$ cat src/rtl/pll_lock_supervisor.sv
// Turns the raw PLL lock into a sequenced, glitch-free active-low reset for one clock domain.
// Latency: rst_out_n rises SYNC_STAGES+1+STABLE_CYCLES+RST_HOLD edges after locked_raw rises; falls SYNC_STAGES+1 edges after it drops.
// Backpressure: none; locked_raw and clr_err are level-sampled on every clk edge.
//
// Ports:
//   clk, rst_n   domain clock, asynchronous active-low reset
//   locked_raw   PLL lock, asynchronous to clk (synchronised internally)
//   clr_err      synchronous clear of lost / lost_cnt
//   rst_out_n    registered downstream reset, low until the lock has qualified
//   ready        same value as rst_out_n (high only in RUN)
//   lost         sticky flag: lock dropped while in RUN
//   lost_cnt     saturating count of RUN lock losses
//   state        0 WAIT_LOCK, 1 STABLE, 2 HOLD, 3 RUN
//
// Optional build macro PLL_SUP_GLITCH_FILTER_EN: when defined, RUN only exits
// after the synchronised lock reads low on two consecutive edges.

module pll_lock_supervisor #(
  parameter int SYNC_STAGES   = 2,
  parameter int STABLE_CYCLES = 1024,
  parameter int RST_HOLD      = 16,
  parameter int CNT_W         = 8
) (
  input  logic             clk,
  input  logic             rst_n,
  input  logic             locked_raw,
  input  logic             clr_err,
  output logic             rst_out_n,
  output logic             ready,
  output logic             lost,
  output logic [CNT_W-1:0] lost_cnt,
  output logic [1:0]       state
);

  localparam int MAX_CYC = (STABLE_CYCLES > RST_HOLD) ? STABLE_CYCLES : RST_HOLD;
  localparam int CW      = $clog2(MAX_CYC) + 1;
  localparam logic [CW-1:0] STABLE_LAST = CW'(STABLE_CYCLES - 1);
  localparam logic [CW-1:0] HOLD_LAST   = CW'(RST_HOLD - 1);

  typedef enum logic [1:0] {
    WAIT_LOCK = 2'd0,
    STABLE    = 2'd1,
    HOLD      = 2'd2,
    RUN       = 2'd3
  } state_t;

  state_t                 st;
  state_t                 nxt;
  logic [SYNC_STAGES-1:0] sync_q;
  logic                   lock_s;
  logic [CW-1:0]          cnt;
  logic                   loss_evt;
`ifdef PLL_SUP_GLITCH_FILTER_EN
  logic                   low_q;    // lock_s was low on the previous RUN edge
`endif

  assign lock_s = sync_q[SYNC_STAGES-1];
  assign state  = st;

  // Next-state decision; lock_s low always takes priority over the counter.
  always_comb begin
    nxt      = st;
    loss_evt = 1'b0;
    case (st)
      WAIT_LOCK: begin
        if (lock_s) nxt = STABLE;
      end
      STABLE: begin
        if (!lock_s)                nxt = WAIT_LOCK;
        else if (cnt == STABLE_LAST) nxt = HOLD;
      end
      HOLD: begin
        if (!lock_s)               nxt = WAIT_LOCK;
        else if (cnt == HOLD_LAST) nxt = RUN;
      end
      RUN: begin
`ifdef PLL_SUP_GLITCH_FILTER_EN
        if (!lock_s && low_q) begin
`else
        if (!lock_s) begin
`endif
          nxt      = WAIT_LOCK;
          loss_evt = 1'b1;
        end
      end
      default: nxt = WAIT_LOCK;
    endcase
  end

  always_ff @(posedge clk or negedge rst_n) begin
    if (!rst_n) begin
      sync_q    <= '0;
      st        <= WAIT_LOCK;
      cnt       <= '0;
      rst_out_n <= 1'b0;
      ready     <= 1'b0;
      lost      <= 1'b0;
      lost_cnt  <= '0;
`ifdef PLL_SUP_GLITCH_FILTER_EN
      low_q     <= 1'b0;
`endif
    end else begin
      sync_q <= {sync_q[SYNC_STAGES-2:0], locked_raw};
      st     <= nxt;

      // Counter only advances while qualifying; any state change restarts it.
      if (nxt != st || st == WAIT_LOCK || st == RUN)
        cnt <= '0;
      else
        cnt <= cnt + 1'b1;

      // Registered from next state so the reset edge lines up with the state edge.
      rst_out_n <= (nxt == RUN);
      ready     <= (nxt == RUN);

      // A loss on the same edge as clr_err wins: the clear is applied first,
      // then this loss is counted on top of it.
      if (loss_evt) begin
        lost <= 1'b1;
        if (clr_err)
          lost_cnt <= CNT_W'(1);
        else if (!(&lost_cnt))
          lost_cnt <= lost_cnt + 1'b1;
      end else if (clr_err) begin
        lost     <= 1'b0;
        lost_cnt <= '0;
      end

`ifdef PLL_SUP_GLITCH_FILTER_EN
      // Only tracks while staying in RUN, so entering RUN starts it clear.
      if (st == RUN && nxt == RUN)
        low_q <= ~lock_s;
      else
        low_q <= 1'b0;
`endif
    end
  end

endmodule

$ cat config.mk
export PLATFORM = ihp-sg13g2
export DESIGN_NAME = pll_lock_supervisor
export DESIGN_NICKNAME = d
export VERILOG_FILES = /design/src/rtl/pll_lock_supervisor.sv
export SDC_FILE = /design/constraint.sdc
export NUM_CORES = 1
export LEC_CHECK = 0
export BUFFER_PORTS_ARGS = -buffer_cell sg13g2_buf_1
export CAP_MARGIN = 20
export CORE_MARGIN = 25
export CORE_UTILIZATION = 50
export DETAILED_ROUTE_END_ITERATION = 7
export PLACE_DENSITY = 0.76
export SETUP_SLACK_MARGIN = 0.1
export SYNTH_ARGS = -nofsm -noshare
export SYNTH_HDL_FRONTEND = slang
export SYNTH_SLANG_ARGS = --single-unit
$ cat constraint.sdc
create_clock -name clk -period 0.9 [get_ports clk]
set_input_delay 0.045 -clock clk [delete_from_list [all_inputs] [get_ports clk]]
set_output_delay 0.045 -clock clk [all_outputs]
set_load 0.005 [all_outputs]
==> results of run 1 <==
## worst max-delay path by stage
stage	start	end	slack, ns	cells past startpoint
5_1_grt	cnt[0]$_DFF_PN0_	state[0]$_DFF_PN0_	-0.14	5
2_1_floorplan	cnt[3]$_DFF_PN0_	state[0]$_DFF_PN0_	-0.06	5
6_report	cnt[0]$_DFF_PN0_	state[0]$_DFF_PN0_	-0.07	5
3_5_place_dp	cnt[3]$_DFF_PN0_	state[0]$_DFF_PN0_	-0.09	4
4_1_cts	cnt[0]$_DFF_PN0_	state[0]$_DFF_PN0_	-0.08	5
3_3_place_gp	cnt[3]$_DFF_PN0_	state[0]$_DFF_PN0_	-0.05	4
## cell usage in the layout, fill, tap and decap left out, drive strengths merged
cell         count
buf             67
dfrbpq          25
nor2            12
nand2            9
xor2             8
nor3             8
inv              7
nand3            7
o21ai            6
nand2b           6
a21oi            5
nand4            4
and3             3
or4              3
and2             3
nor4             2
xnor2            2
nor2b            2
and4             2
or2              2
nand3b           1
mux2             1
dlygate4sd3      1
## logic make-up (layout without fill, tap and decap cells)
logic type / Yosys count / in the layout / synth area share (%)
flops: 25 / 25 / 56.25
xor+xnor: 10 / 10 / 6.667
simple gates: 64 / 64 / 28.25
compound gates: 11 / 11 / 4.583
mux: 1 / 1 / 0.8333
buf+inv: 8 / 75 / 3.417
## sequential cells by signal (all words and copies together) (netlist names)
signal / cells
state: 2
sync_q: 2
lost: 1
cnt: 11
lost_cnt: 8
ready: 1
## cell type report
type	instances	area [um^2]	area share, %
Clock buffer	5	45.36	1.607
Clock inverter	3	16.33	0.5784
Inverter	4	21.77	0.7712
Multi-Input combinational cell	86	959.8	34.00
Sequential cell	25	1239	43.89
Timing Repair Buffer	63	540.7	19.15
## layer usage
metal | track usage (%) | up-vias | share of wire [%]
Metal1 | - | 565 | -
Metal2 | 10.94 | 467 | 58
Metal3 | 6.160 | 17 | 38
Metal4 | 0.5776 | 0 | 3.9
Metal5 | 0 | - | 0
## report_power, final
group	switching, mW	internal, mW	total, mW
registers	0.00268	1.50	1.50
clock network	0.224	0.121	0.345
logic	0.0389	0.0286	0.0675
total	0.266	1.65	1.91
## Yosys cell counts (2+ instances only)
| library cell | instances | share of area, % |
|---|---|---|
| dfrbpq_1 | 25 | 56 |
| nor2_1 | 12 | 4.0 |
| nand2_1 | 9 | 3.0 |
| xor2_1 | 8 | 5.3 |
| nand3_1 | 7 | 2.9 |
| nor3_1 | 7 | 2.9 |
| nand2b_1 | 6 | 2.5 |
| o21ai_1 | 6 | 2.5 |
| a21oi_1 | 5 | 2.1 |
| inv_1 | 4 | 1.0 |
| nand4_1 | 4 | 2.0 |
| and3_1 | 3 | 1.7 |
| or4_1 | 3 | 2.0 |
| and2_1 | 2 | 0.83 |
| and4_1 | 2 | 1.3 |
| buf_1 | 2 | 0.67 |
| nor2b_1 | 2 | 0.83 |
| or2_1 | 2 | 0.83 |
| xnor2_1 | 2 | 1.3 |
## stage by stage
| step | util (%) | hold slack (ns) |
|---|---|---|
| final | 67.30 | 0.04105 |
| after CTS | 65.48 | 0.03086 |
| after global routing | 67.30 | 0.04879 |
| after global placement | 60.16 | 0.1292 |
| after floorplan | - | 0.07723 |
| after detailed placement | 60.16 | 0.1304 |
## what timing repair did
action / 4_1_cts / 5_1_grt
pin swaps: 20 / 10
endpoints found under the hold margin: 1 / 0
endpoints found under the setup margin: 22 / 22
hold buffers: 1 / 0
resized for setup: 16 / 9
setup buffers: 8 / 5
==> results by group, run 1 <==
Synthesis
  • Ys flop type: dfrbpq_1
  • Seq cells post-synth: 25
  • Mapped Area: 2177 um^2
  • Cell variety after synth: 27
  • Syn_area_per_cell: 18.30 um^2
  • Post-Syn Nets: 123
  • Sequential area share after synthesis: 56.25%
  • Syn. warnings: 1
  • Synthesized instance count: 119

Power and ir drop
  • Leakage: 98.13 nW
  • Total chip power: 1.912 mW
  • Worst vdd ir: 4.407 mV
  • Pwr Density: 677.3 nW/um^2

CTS
  • CTS sink cnt: 25
  • Worst skew pair latency: 0.21 ns
  • Htree depth: 2
  • Max Buffers Root-to-Sink: 2
  • CTS tree: built
  • CTS Buf Count: 5
  • Clk pin slew, worst setup/hold paths: 0.07 ns
  • Clock Tree Root: buf_2

Die
  • IO Pins: 17
  • Row cnt: 17
  • Starting Density: 51.90%
  • Die Width: 116.0 um
  • Die area: 13450 um^2
  • CORE AREA: 4195 um^2
  • TAP cells: 0
  • Die H: 116.0 um

Setup path
  • Flop-to-flop setup slack: -0.07 ns
  • Worst R2R Start: cnt[0]$_DFF_PN0_
  • Worst path max stage delay: 0.21 ns
  • R2r endpoint: state[0]$_DFF_PN0_
  • WP buf/inv: 1
  • R2r worst-path depth: 5
  • Critical path fanouts, max: 4
  • Crit path cell chain: and4_2, nand4_1, buf_2, or4_1, and3_1
  • Worst Path Arrival: 1.07 ns
  • CP Capture Type: register
  • Worst setup SP type: register
  • CP top delay family: simple AND/OR/NAND/NOR gates
  • Worst EP required: 1.00 ns
  • Critical path class: reg -> reg
  • Critical path's slowest cell: and4_2

Routing
  • DR WL Metal4: 158 um
  • 1st-iter DRT viols: 67
  • Metal3 Routed Length: 1542 um
  • DR DRC count: 0
  • Via density per instance: 5.640
  • DRT Metal2 WL: 2328 um
  • TritonRoute pass-1 iters: 4
  • Post-Route WL: 4029 um
  • Total number of vias: 1049
  • Routed length per instance: 21.66 um
  • Antenna viol nets, final: 0

STA
  • Final Skew: 0.004040 ns
  • Final Hold Fails: 0
  • Relative slew slack: 91.24%
  • Fmax: 1.032 GHz
  • Tmin final: 0.9688 ns
  • Final period util: 107.6%
  • Max-fanout violation count: 0
  • RSZ-0062 raised after global routing: true
  • Setup Viol. Count Final: 15
  • Final Max Slew Viols: 0
  • Setup TNS: -0.3763 ns
  • Worst-Margin Slew: 0.2197 ns
  • Final WS setup: -0.06876 ns

Layout
  • Filler instances: 214
  • Antenna cells: 0
  • Area Overhead vs Synth: 29.67%
  • Final Cell Area: 2823 um^2
  • Final #Nets: 189
  • Fin cells: 186
  • Share of cells above drive strength 1: 24.19%

GRT
  • Vias in the first global route: 1056
  • Gr usage total: 4.262%
  • First-pass GRT wire length: 6429 um
  • Initial antenna violation count: 0
  • GRT overflow: 0
  • Largest net degree at the start of global routing: 9

Status
  • Violated checks: setup timing
  • Status: finished with violations

Flow run
  • Max-cap viol count: 0

Placement
  • Post-place instance area: 2524 um^2
  • Placer congestion estimate: 0.4659
  • Placed Cells: 164
  • Post-DP HPWL: 3009 um
  • Buffers added on ports: 16
  • Post-place setup slack: -0.08821 ns

Hold path
  • Hold path startpoint: clr_err
  • Hold Path Cell Cnt: 2
  • Hold WC Path Type: in -> reg
  • Hold endpoint: lost_cnt[1]$_DFFE_PN0P_
(Power assumes the default switching activity.)
==> run 2: changes to the inputs <==
--- a/config.mk
+++ b/config.mk
@@ -5,6 +5,7 @@
 export SDC_FILE = /design/constraint.sdc
 export NUM_CORES = 1
 export LEC_CHECK = 0
+export ABC_AREA = 1
 export BUFFER_PORTS_ARGS = -buffer_cell sg13g2_buf_1
 export CAP_MARGIN = 20
 export CORE_MARGIN = 25
==> run 2 against run 1 <==
The flow still finishes with violations (setup timing). Die area shrank 1.9%. First-iteration DRC count grew 78%. Utilization grew 13 points. Flip-flop and latch count is the same. Cell count grew 32%. Combinational power grew 67%. Clock skew grew 0.0024 ns. Area after synthesis shrank 3.3%. Count of clock-buffer cells in the layout is the same. Largest power group unchanged.
==> results by group, run 2 <==
Status
  • Status: finished with violations
  • Violated checks: setup timing

STA
  • Final Skew: 0.006468 ns (+0.002428 ns)
  • Min Hold Slack: 0.01962 ns (-0.02142 ns)
  • Max-fanout violation count: 0 (unchanged)
  • Final period util: 151.9% (+44 points)
  • Final Hold Fails: 0 (unchanged)
  • Relative slew slack: 90.68% (-0.55 points)
  • RSZ-0062 raised after global routing: true
  • Fmax: 0.7316 GHz (-29%)
  • Setup Viol. Count Final: 22 (+7)
  • Setup TNS: -7.357 ns (-6.981 ns)
  • Final Max Slew Viols: 0 (unchanged)
  • Worst-Margin Slew: 0.2336 ns (+0.01386 ns)
  • Tmin final: 1.367 ns (+0.3981 ns)
  • Final WS setup: -0.4668 ns (-0.3981 ns)

Synthesis
  • Syn_area_per_cell: 16.99 um^2 (-7.2%)
  • Mapped Area: 2107 um^2 (-3.3%)
  • Seq cells post-synth: 25 (unchanged)
  • Synthesized instance count: 124 (+4.2%)
  • Most frequent cells after synthesis: 25 x dfrbpq_1, 19 x inv_1, 15 x nor2b_1
  • Post-Syn Nets: 128 (+4.1%)
  • Count leader, synth: dfrbpq_1
  • Sequential area share after synthesis: 58.14% (+1.9 points)
  • Post-synth top area cell: dfrbpq_1
  • Top-area cell type share of the netlist area: 58.14% (+1.9 points)
  • Ys flop type: dfrbpq_1
  • Cell variety after synth: 20 (-26%)
  • Syn. warnings: 1 (unchanged)
  • Synth top area cells: dfrbpq_1 58%, nor2b_1 6.5%, inv_1 4.9%

Layout
  • Antenna cells: 0 (unchanged)
  • Final #Nets: 248 (+31%)
  • Share of cells above drive strength 1: 21.22% (-3.0 points)
  • Most common cell after layout, fill and taps aside: buf_1
  • Biggest register: cnt
  • Final Cell Area: 3143 um^2 (+11%)
  • Biggest regs: cnt: 11 flops, lost_cnt: 8 flops
  • Area Overhead vs Synth: 49.18%
  • Most frequent cells in the layout: 100 x buf_1, 21 x dfrbpq_1, 19 x inv_1, 17 x buf_2, 15 x nor2b_1
  • Max reg flops: 11 (unchanged)
  • Filler instances: 161 (-25%)
  • Final Util: 80.78% (+13 points)

GRT
  • First-pass GRT wire length: 7272 um (+13%)
  • GRT overflow: 0 (unchanged)
  • Initial antenna violation count: 0 (unchanged)
  • Gr usage total: 5.141% (+0.88 points)
  • Vias in the first global route: 1189 (+13%)
  • Largest net degree at the start of global routing: 9 (unchanged)

Routing
  • Post-Route WL: 4989 um (+24%)
  • DRT Metal2 WL: 2971 um (+28%)
  • DR DRC count: 0 (unchanged)
  • DR WL Metal4: 283 um (+79%)
  • 1st-iter DRT viols: 119 (+78%)
  • Via density per instance: 5.224 (-7.4%)
  • TritonRoute pass-1 iters: 4 (unchanged)
  • Total number of vias: 1280 (+22%)
  • Metal3 Routed Length: 1735 um (+13%)
  • Antenna viol nets, final: 0 (unchanged)
  • Routed length per instance: 20.36 um (-6.0%)

CTS
  • Htree depth: 2 (unchanged)
  • Worst skew pair latency: 0.20 ns (about the same)
  • Max Buffers Root-to-Sink: 2 (unchanged)
  • Clock Tree Root: buf_2
  • CTS Buf Count: 5 (unchanged)
  • Clk pin slew, worst setup/hold paths: 0.08 ns (about the same)
  • CTS tree: built
  • CTS sink cnt: 25 (unchanged)

Placement
  • Placer congestion estimate: 0.4718 (+1.3%)
  • Post-DP HPWL: 3166 um (+5.2%)
  • Post-place instance area: 2600 um^2 (+3.0%)
  • Buffers added on ports: 16 (unchanged)

Power and ir drop
  • Leakage: 66.02 nW (-33%)
  • Worst vdd ir: 11.32 mV (+160%)
  • Pwr Density: 629.0 nW/um^2 (-7.1%)
  • Total chip power: 1.977 mW (+3.4%)

Setup path
  • Worst setup SP type: register
  • CP Capture Type: register
  • Worst EP required: 0.99 ns (about the same)
  • Worst Path Arrival: 1.46 ns (+0.39 ns)
  • R2r endpoint: cnt[3]$_DFF_PN0_
  • Flop-to-flop setup slack: -0.47 ns (-0.40 ns)
  • R2r worst-path depth: 14 (+9)
  • Worst R2R Start: cnt[1]$_DFF_PN0_
  • Critical path fanouts, max: 2 (-2)
  • Critical path class: reg -> reg

Die
  • IO Pins: 17 (unchanged)
  • Die area: 13200 um^2 (-1.9%)
  • CORE AREA: 3890 um^2 (-7.3%)
  • Die Width: 114.9 um (-0.94%)
  • TAP cells: 0 (unchanged)
  • Starting Density: 54.15% (+2.2 points)
  • Die H: 114.9 um (-0.94%)
  • Row cnt: 16 (-1)

Hold path
  • Hold path startpoint: clr_err
  • Hold Path Cell Cnt: 2 (unchanged)
  • Hold endpoint: lost_cnt[1]$_DFFE_PN0P_
  • Hold WC Path Type: in -> reg

Flow run
  • Max-cap viol count: 0 (unchanged)
## run 2: cell count changes in the layout (fill, tap and decap cells not counted), sizes merged, moves of 3 or more
cell,delta
buf,+52
inv,+15
nor2b,+14
a21oi,+6
nand2b,-6
xor2,-4
and3,-3
nor2,-3
nor3,-3
or4,-3
## run 2: worst max-delay path by stage
| stage | depth (start not counted) | from | to | slack [ns] |
|---|---|---|---|---|
| 3_3_place_gp | 10 | cnt[1]$_DFF_PN0_ | cnt[9]$_DFF_PN0_ | -0.28 |
| 5_1_grt | 10 | cnt[1]$_DFF_PN0_ | cnt[2]$_DFF_PN0_ | -0.56 |
| 3_5_place_dp | 10 | cnt[2]$_DFF_PN0_ | cnt[2]$_DFF_PN0_ | -0.37 |
| 6_report | 14 | cnt[1]$_DFF_PN0_ | cnt[3]$_DFF_PN0_ | -0.47 |
| 4_1_cts | 10 | cnt[1]$_DFF_PN0_ | cnt[2]$_DFF_PN0_ | -0.36 |
| 2_1_floorplan | 10 | cnt[1]$_DFF_PN0_ | cnt[9]$_DFF_PN0_ | -0.46 |
## run 2: layout make-up
| cell class | count | area, um^2 | share of cell area (%) |
|---|---|---|---|
| Sequential cell | 25 | 1232 | 39.20 |
| Timing Repair Buffer | 115 | 898.1 | 28.58 |
| Multi-Input combinational cell | 78 | 841.9 | 26.79 |
| Inverter | 19 | 108.9 | 3.464 |
| Clock buffer | 5 | 45.36 | 1.443 |
| Clock inverter | 3 | 16.33 | 0.5196 |
## run 2: through the flow
step                      setup WS (ns)  instances
after global placement          -0.2845        187
after detailed placement        -0.3719        187
after CTS                       -0.3561        227
after global routing            -0.5551        245
final                           -0.4668        245
after floorplan                 -0.4586        124
## run 2: logic make-up (layout without fill, tap and decap cells)
logic type	Yosys count	after routing	synth area share [%]
compound gates	19	19	8.527
xor+xnor	7	7	4.823
buf+inv	21	142	6.374
flops	25	25	58.14
simple gates	52	52	22.14
## run 2: where the power goes
| group | switching [mW] | internal, mW |
|---|---|---|
| Combinational | 0.0600 | 0.0527 |
| Sequential | 0.00467 | 1.50 |
| Clock | 0.240 | 0.122 |
| Total | 0.305 | 1.67 |
## run 2: layer usage
| metal | up-vias | share of wire (%) | GRT usage, % |
|---|---|---|---|
| Metal5 | - | 0 | 0 |
| Metal4 | 0 | 5.7 | 0.4041 |
| Metal3 | 47 | 35 | 6.470 |
| Metal2 | 578 | 60 | 14.77 |
| Metal1 | 655 | - | - |
## run 2: timing repair
| action | in CTS | in global routing |
|---|---|---|
| setup buffers | 31 | 18 |
| pin swaps | 11 | 9 |
| endpoints found under the hold margin | 1 | 0 |
| hold buffers | 1 | 0 |
| setup endpoints to repair | 22 | 23 |
| resized for setup | 16 | 13 |
## run 2: critical path, cell delays in order, from the launching register on
cell	delay (ns)
dfrbpq_2	0.21
nand2_2	0.06
buf_1	0.07
buf_1	0.06
buf_1	0.06
buf_1	0.07
buf_1	0.07
buf_1	0.06
buf_1	0.06
buf_1	0.07
buf_1	0.06
buf_1	0.08
o21ai_1	0.09
nor2b_1	0.12
nor2b_1	0.10
==> run 3: changes to the inputs <==
==> constraint.sdc (replaced) <==
create_clock -name clk -period 0.9 [get_ports clk]
set_input_delay 0.135 -clock clk [delete_from_list [all_inputs] [get_ports clk]]
set_output_delay 0.135 -clock clk [all_outputs]
set_load 0.005 [all_outputs]
==> run 3 against run 2 <==
Routed wire length fell by 8.4%. Register-to-register slack barely moved. The run still ends with setup timing unresolved. Sequential share of layout area rose by 1.9 points. Cell count fell by 9.0%. Count of clock-buffer cells in the layout did not move. Largest cell class unchanged. Utilization fell by 3.6 points. Flip-flop and latch count did not move.
==> results by group, run 3 (same netlist as run 2, synthesis figures left out) <==
Power and ir drop
  • Combinational fraction of design power: 5.3% (-0.4 points)
  • Pwr Density: 655.5 nW/um^2 (+4.2%)
  • Net Switching: 0.2983 mW (-2.1%)
  • Seq pwr share: 76.4% (+0.4 points)
  • Leakage: 75.74 nW (+15%)
  • Power share of the clock group: 18.3% (about the same)
  • Switching share of total power: 15.16% (-0.27 points)
  • Int Power: 1.670 mW (-0.11%)
  • Worst vdd ir: 8.496 mV (-25%)

CTS
  • Htree depth: 2 (unchanged)
  • CTS sink cnt: 25 (unchanged)
  • CTS tree: built
  • Worst skew pair latency: 0.21 ns (about the same)
  • Clk pin slew, worst setup/hold paths: 0.08 ns (about the same)
  • CTS Buf Count: 5 (unchanged)
  • Clock Tree Root: buf_2
  • Max Buffers Root-to-Sink: 2 (unchanged)

Routing
  • Routed length per instance: 20.48 um (+0.59%)
  • Via density per instance: 5.148 (-1.5%)
  • Antenna viol nets, final: 0 (unchanged)
  • TritonRoute pass-1 iters: 4 (unchanged)
  • DR DRC count: 0 (unchanged)
  • 1st-iter DRT viols: 49 (-59%)
  • Post-Route WL: 4568 um (-8.4%)
  • Total number of vias: 1148 (-10%)

GRT
  • Initial antenna violation count: 0 (unchanged)
  • Vias in the first global route: 1183 (-0.50%)
  • GRT overflow: 0 (unchanged)
  • Gr usage total: 4.861% (-0.28 points)
  • Largest net degree at the start of global routing: 9 (unchanged)
  • First-pass GRT wire length: 6861 um (-5.7%)

STA
  • Setup Viol. Count Final: 22 (unchanged)
  • Final Max Slew Viols: 0 (unchanged)
  • Relative slew slack: 92.91% (+2.2 points)
  • Tmin final: 1.362 ns (-0.004861 ns)
  • Final period util: 151.3% (-0.54 points)
  • Worst-Margin Slew: 0.1777 ns (-0.05586 ns)
  • Final WS setup: -0.4620 ns (+0.004861 ns)
  • Fmax: 0.7342 GHz (+0.36%)
  • Max-fanout violation count: 0 (unchanged)
  • Final Skew: 0.01258 ns (+0.006116 ns)
  • Final Hold Fails: 0 (unchanged)
  • RSZ-0062 raised after global routing: true

Die
  • Starting Density: 54.15% (unchanged)
  • Die Width: 114.9 um (unchanged)
  • IO Pins: 17 (unchanged)
  • Die area: 13200 um^2 (unchanged)
  • CORE AREA: 3890 um^2 (unchanged)
  • Row cnt: 16 (unchanged)
  • TAP cells: 0 (unchanged)
  • Die H: 114.9 um (unchanged)

Hold path
  • Hold WC Path Type: in -> reg

Layout
  • Antenna cells: 0 (unchanged)
  • Area Overhead vs Synth: 42.55%
  • Final Util: 77.19% (-3.6 points)
  • Filler instances: 164 (+1.9%)
  • Fin cells: 223 (-9.0%)
  • Most frequent cells in the layout: 71 x buf_1, 24 x buf_2, 20 x dfrbpq_1, 18 x inv_1, 14 x nor2b_1
  • Final #Nets: 226 (-8.9%)
  • Max reg flops: 11 (unchanged)
  • Share of cells above drive strength 1: 27.35% (+6.1 points)
  • Biggest regs: cnt: 11 flops, lost_cnt: 8 flops
  • Biggest register: cnt
  • Most common cell after layout, fill and taps aside: buf_1

Setup path
  • Critical path fanouts, max: 8 (+6)
  • Worst EP required: 1.00 ns (about the same)
  • Crit path cell chain: inv_1, nor3_2, nand4_1, nor3_2, nand4_1, buf_2, nor2b_1, nor2b_1, nand2_2, buf_8, nor2b_1
  • CP top delay family: simple AND/OR/NAND/NOR gates
  • Worst setup SP type: register
  • Critical path's slowest cell: dfrbpq_1
  • WP buf/inv: 3 (-7)
  • Worst Path Arrival: 1.46 ns (about the same)
  • Most used cell, CP: nor2b_1
  • Critical path class: reg -> reg
  • Worst path max stage delay: 0.21 ns (about the same)
  • CP Capture Type: register

Flow run
  • Max-cap viol count: 0 (unchanged)

Placement
  • Post-DP HPWL: 3057 um (-3.4%)
  • Buffers added on ports: 16 (unchanged)
  • Placed Cells: 188 (+0.53%)
  • Placer congestion estimate: 0.4779 (+1.3%)

Status
  • Violated checks: setup timing
  • Status: finished with violations
-- run 3: area by class of cell --
type,instances,area (um^2),share of cell area (%)
repair buffers,93,751.2,25.02
flip-flops and latches,25,1234,41.09
clock buffers,5,45.36,1.511
clock inverters,3,16.33,0.5438
inverters,19,110.7,3.686
multi-input cells,78,845.5,28.16
-- run 3: power groups by stage --
stage | Combinational (mW) | Clock (mW) | Sequential, mW
2_1_floorplan | 0.0378 | 0 | 1.54
3_5_place_dp | 0.0846 | 0 | 1.53
3_3_place_gp | 0.0820 | 0 | 1.53
5_1_grt | 0.115 | 0.410 | 1.50
4_1_cts | 0.0955 | 0.370 | 1.50
6_report | 0.104 | 0.361 | 1.50
-- run 3: worst paths after layout --
check	slack (ns)	endpoint	startpoint	cells after the start
worst max-delay path	-0.46	cnt[3]$_DFF_PN0_	cnt[2]$_DFF_PN0_	11
worst min-delay path	0.17	lost_cnt[1]$_DFFE_PN0P_	clr_err	3
worst max register to register	-0.46	cnt[3]$_DFF_PN0_	cnt[2]$_DFF_PN0_	11
worst min register to register	0.21	sync_q[1]$_DFF_PN0_	sync_q[0]$_DFF_PN0_	0
max in group asynchronous	0.43	cnt[5]$_DFF_PN0_	rst_n	2
min in group asynchronous	0.24	state[1]$_DFF_PN0_	rst_n	1
-- run 3: repair_timing --
item	CTS	global route
hold endpoints to repair	1	0
gates resized for setup	15	23
pin swaps	14	8
hold buffers	1	0
setup buffers	14	12
endpoints found under the setup margin	22	25
-- run 3: stage by stage --
step                instance area, um^2  power (mW)  hold WS [ns]  TNS (ns)  worst slack (ns)
floorplan                          2141       1.573        0.1672    -6.313           -0.4586
global placement                   2615       1.615        0.1883    -3.961           -0.2824
detailed placement                 2615       1.618        0.1916    -5.217           -0.3617
CTS                                2863       1.968        0.1616    -5.693           -0.3875
global route                       3003       2.025        0.1505    -9.241           -0.5978
finish                             3003       1.968        0.1689    -6.874           -0.4620
-- run 3: per-layer routing --
metal / global-route usage, % / wire [um]
Metal3: 6.864 / 1725
Metal4: 0.5511 / 241
Metal5: 0 / 0
Metal2: 12.82 / 2600
-- run 3: tightest hold or removal path, stage by stage --
cell	delay [ns]
buf_1	0.06
buf_1	0.10
nor3_2	0.05
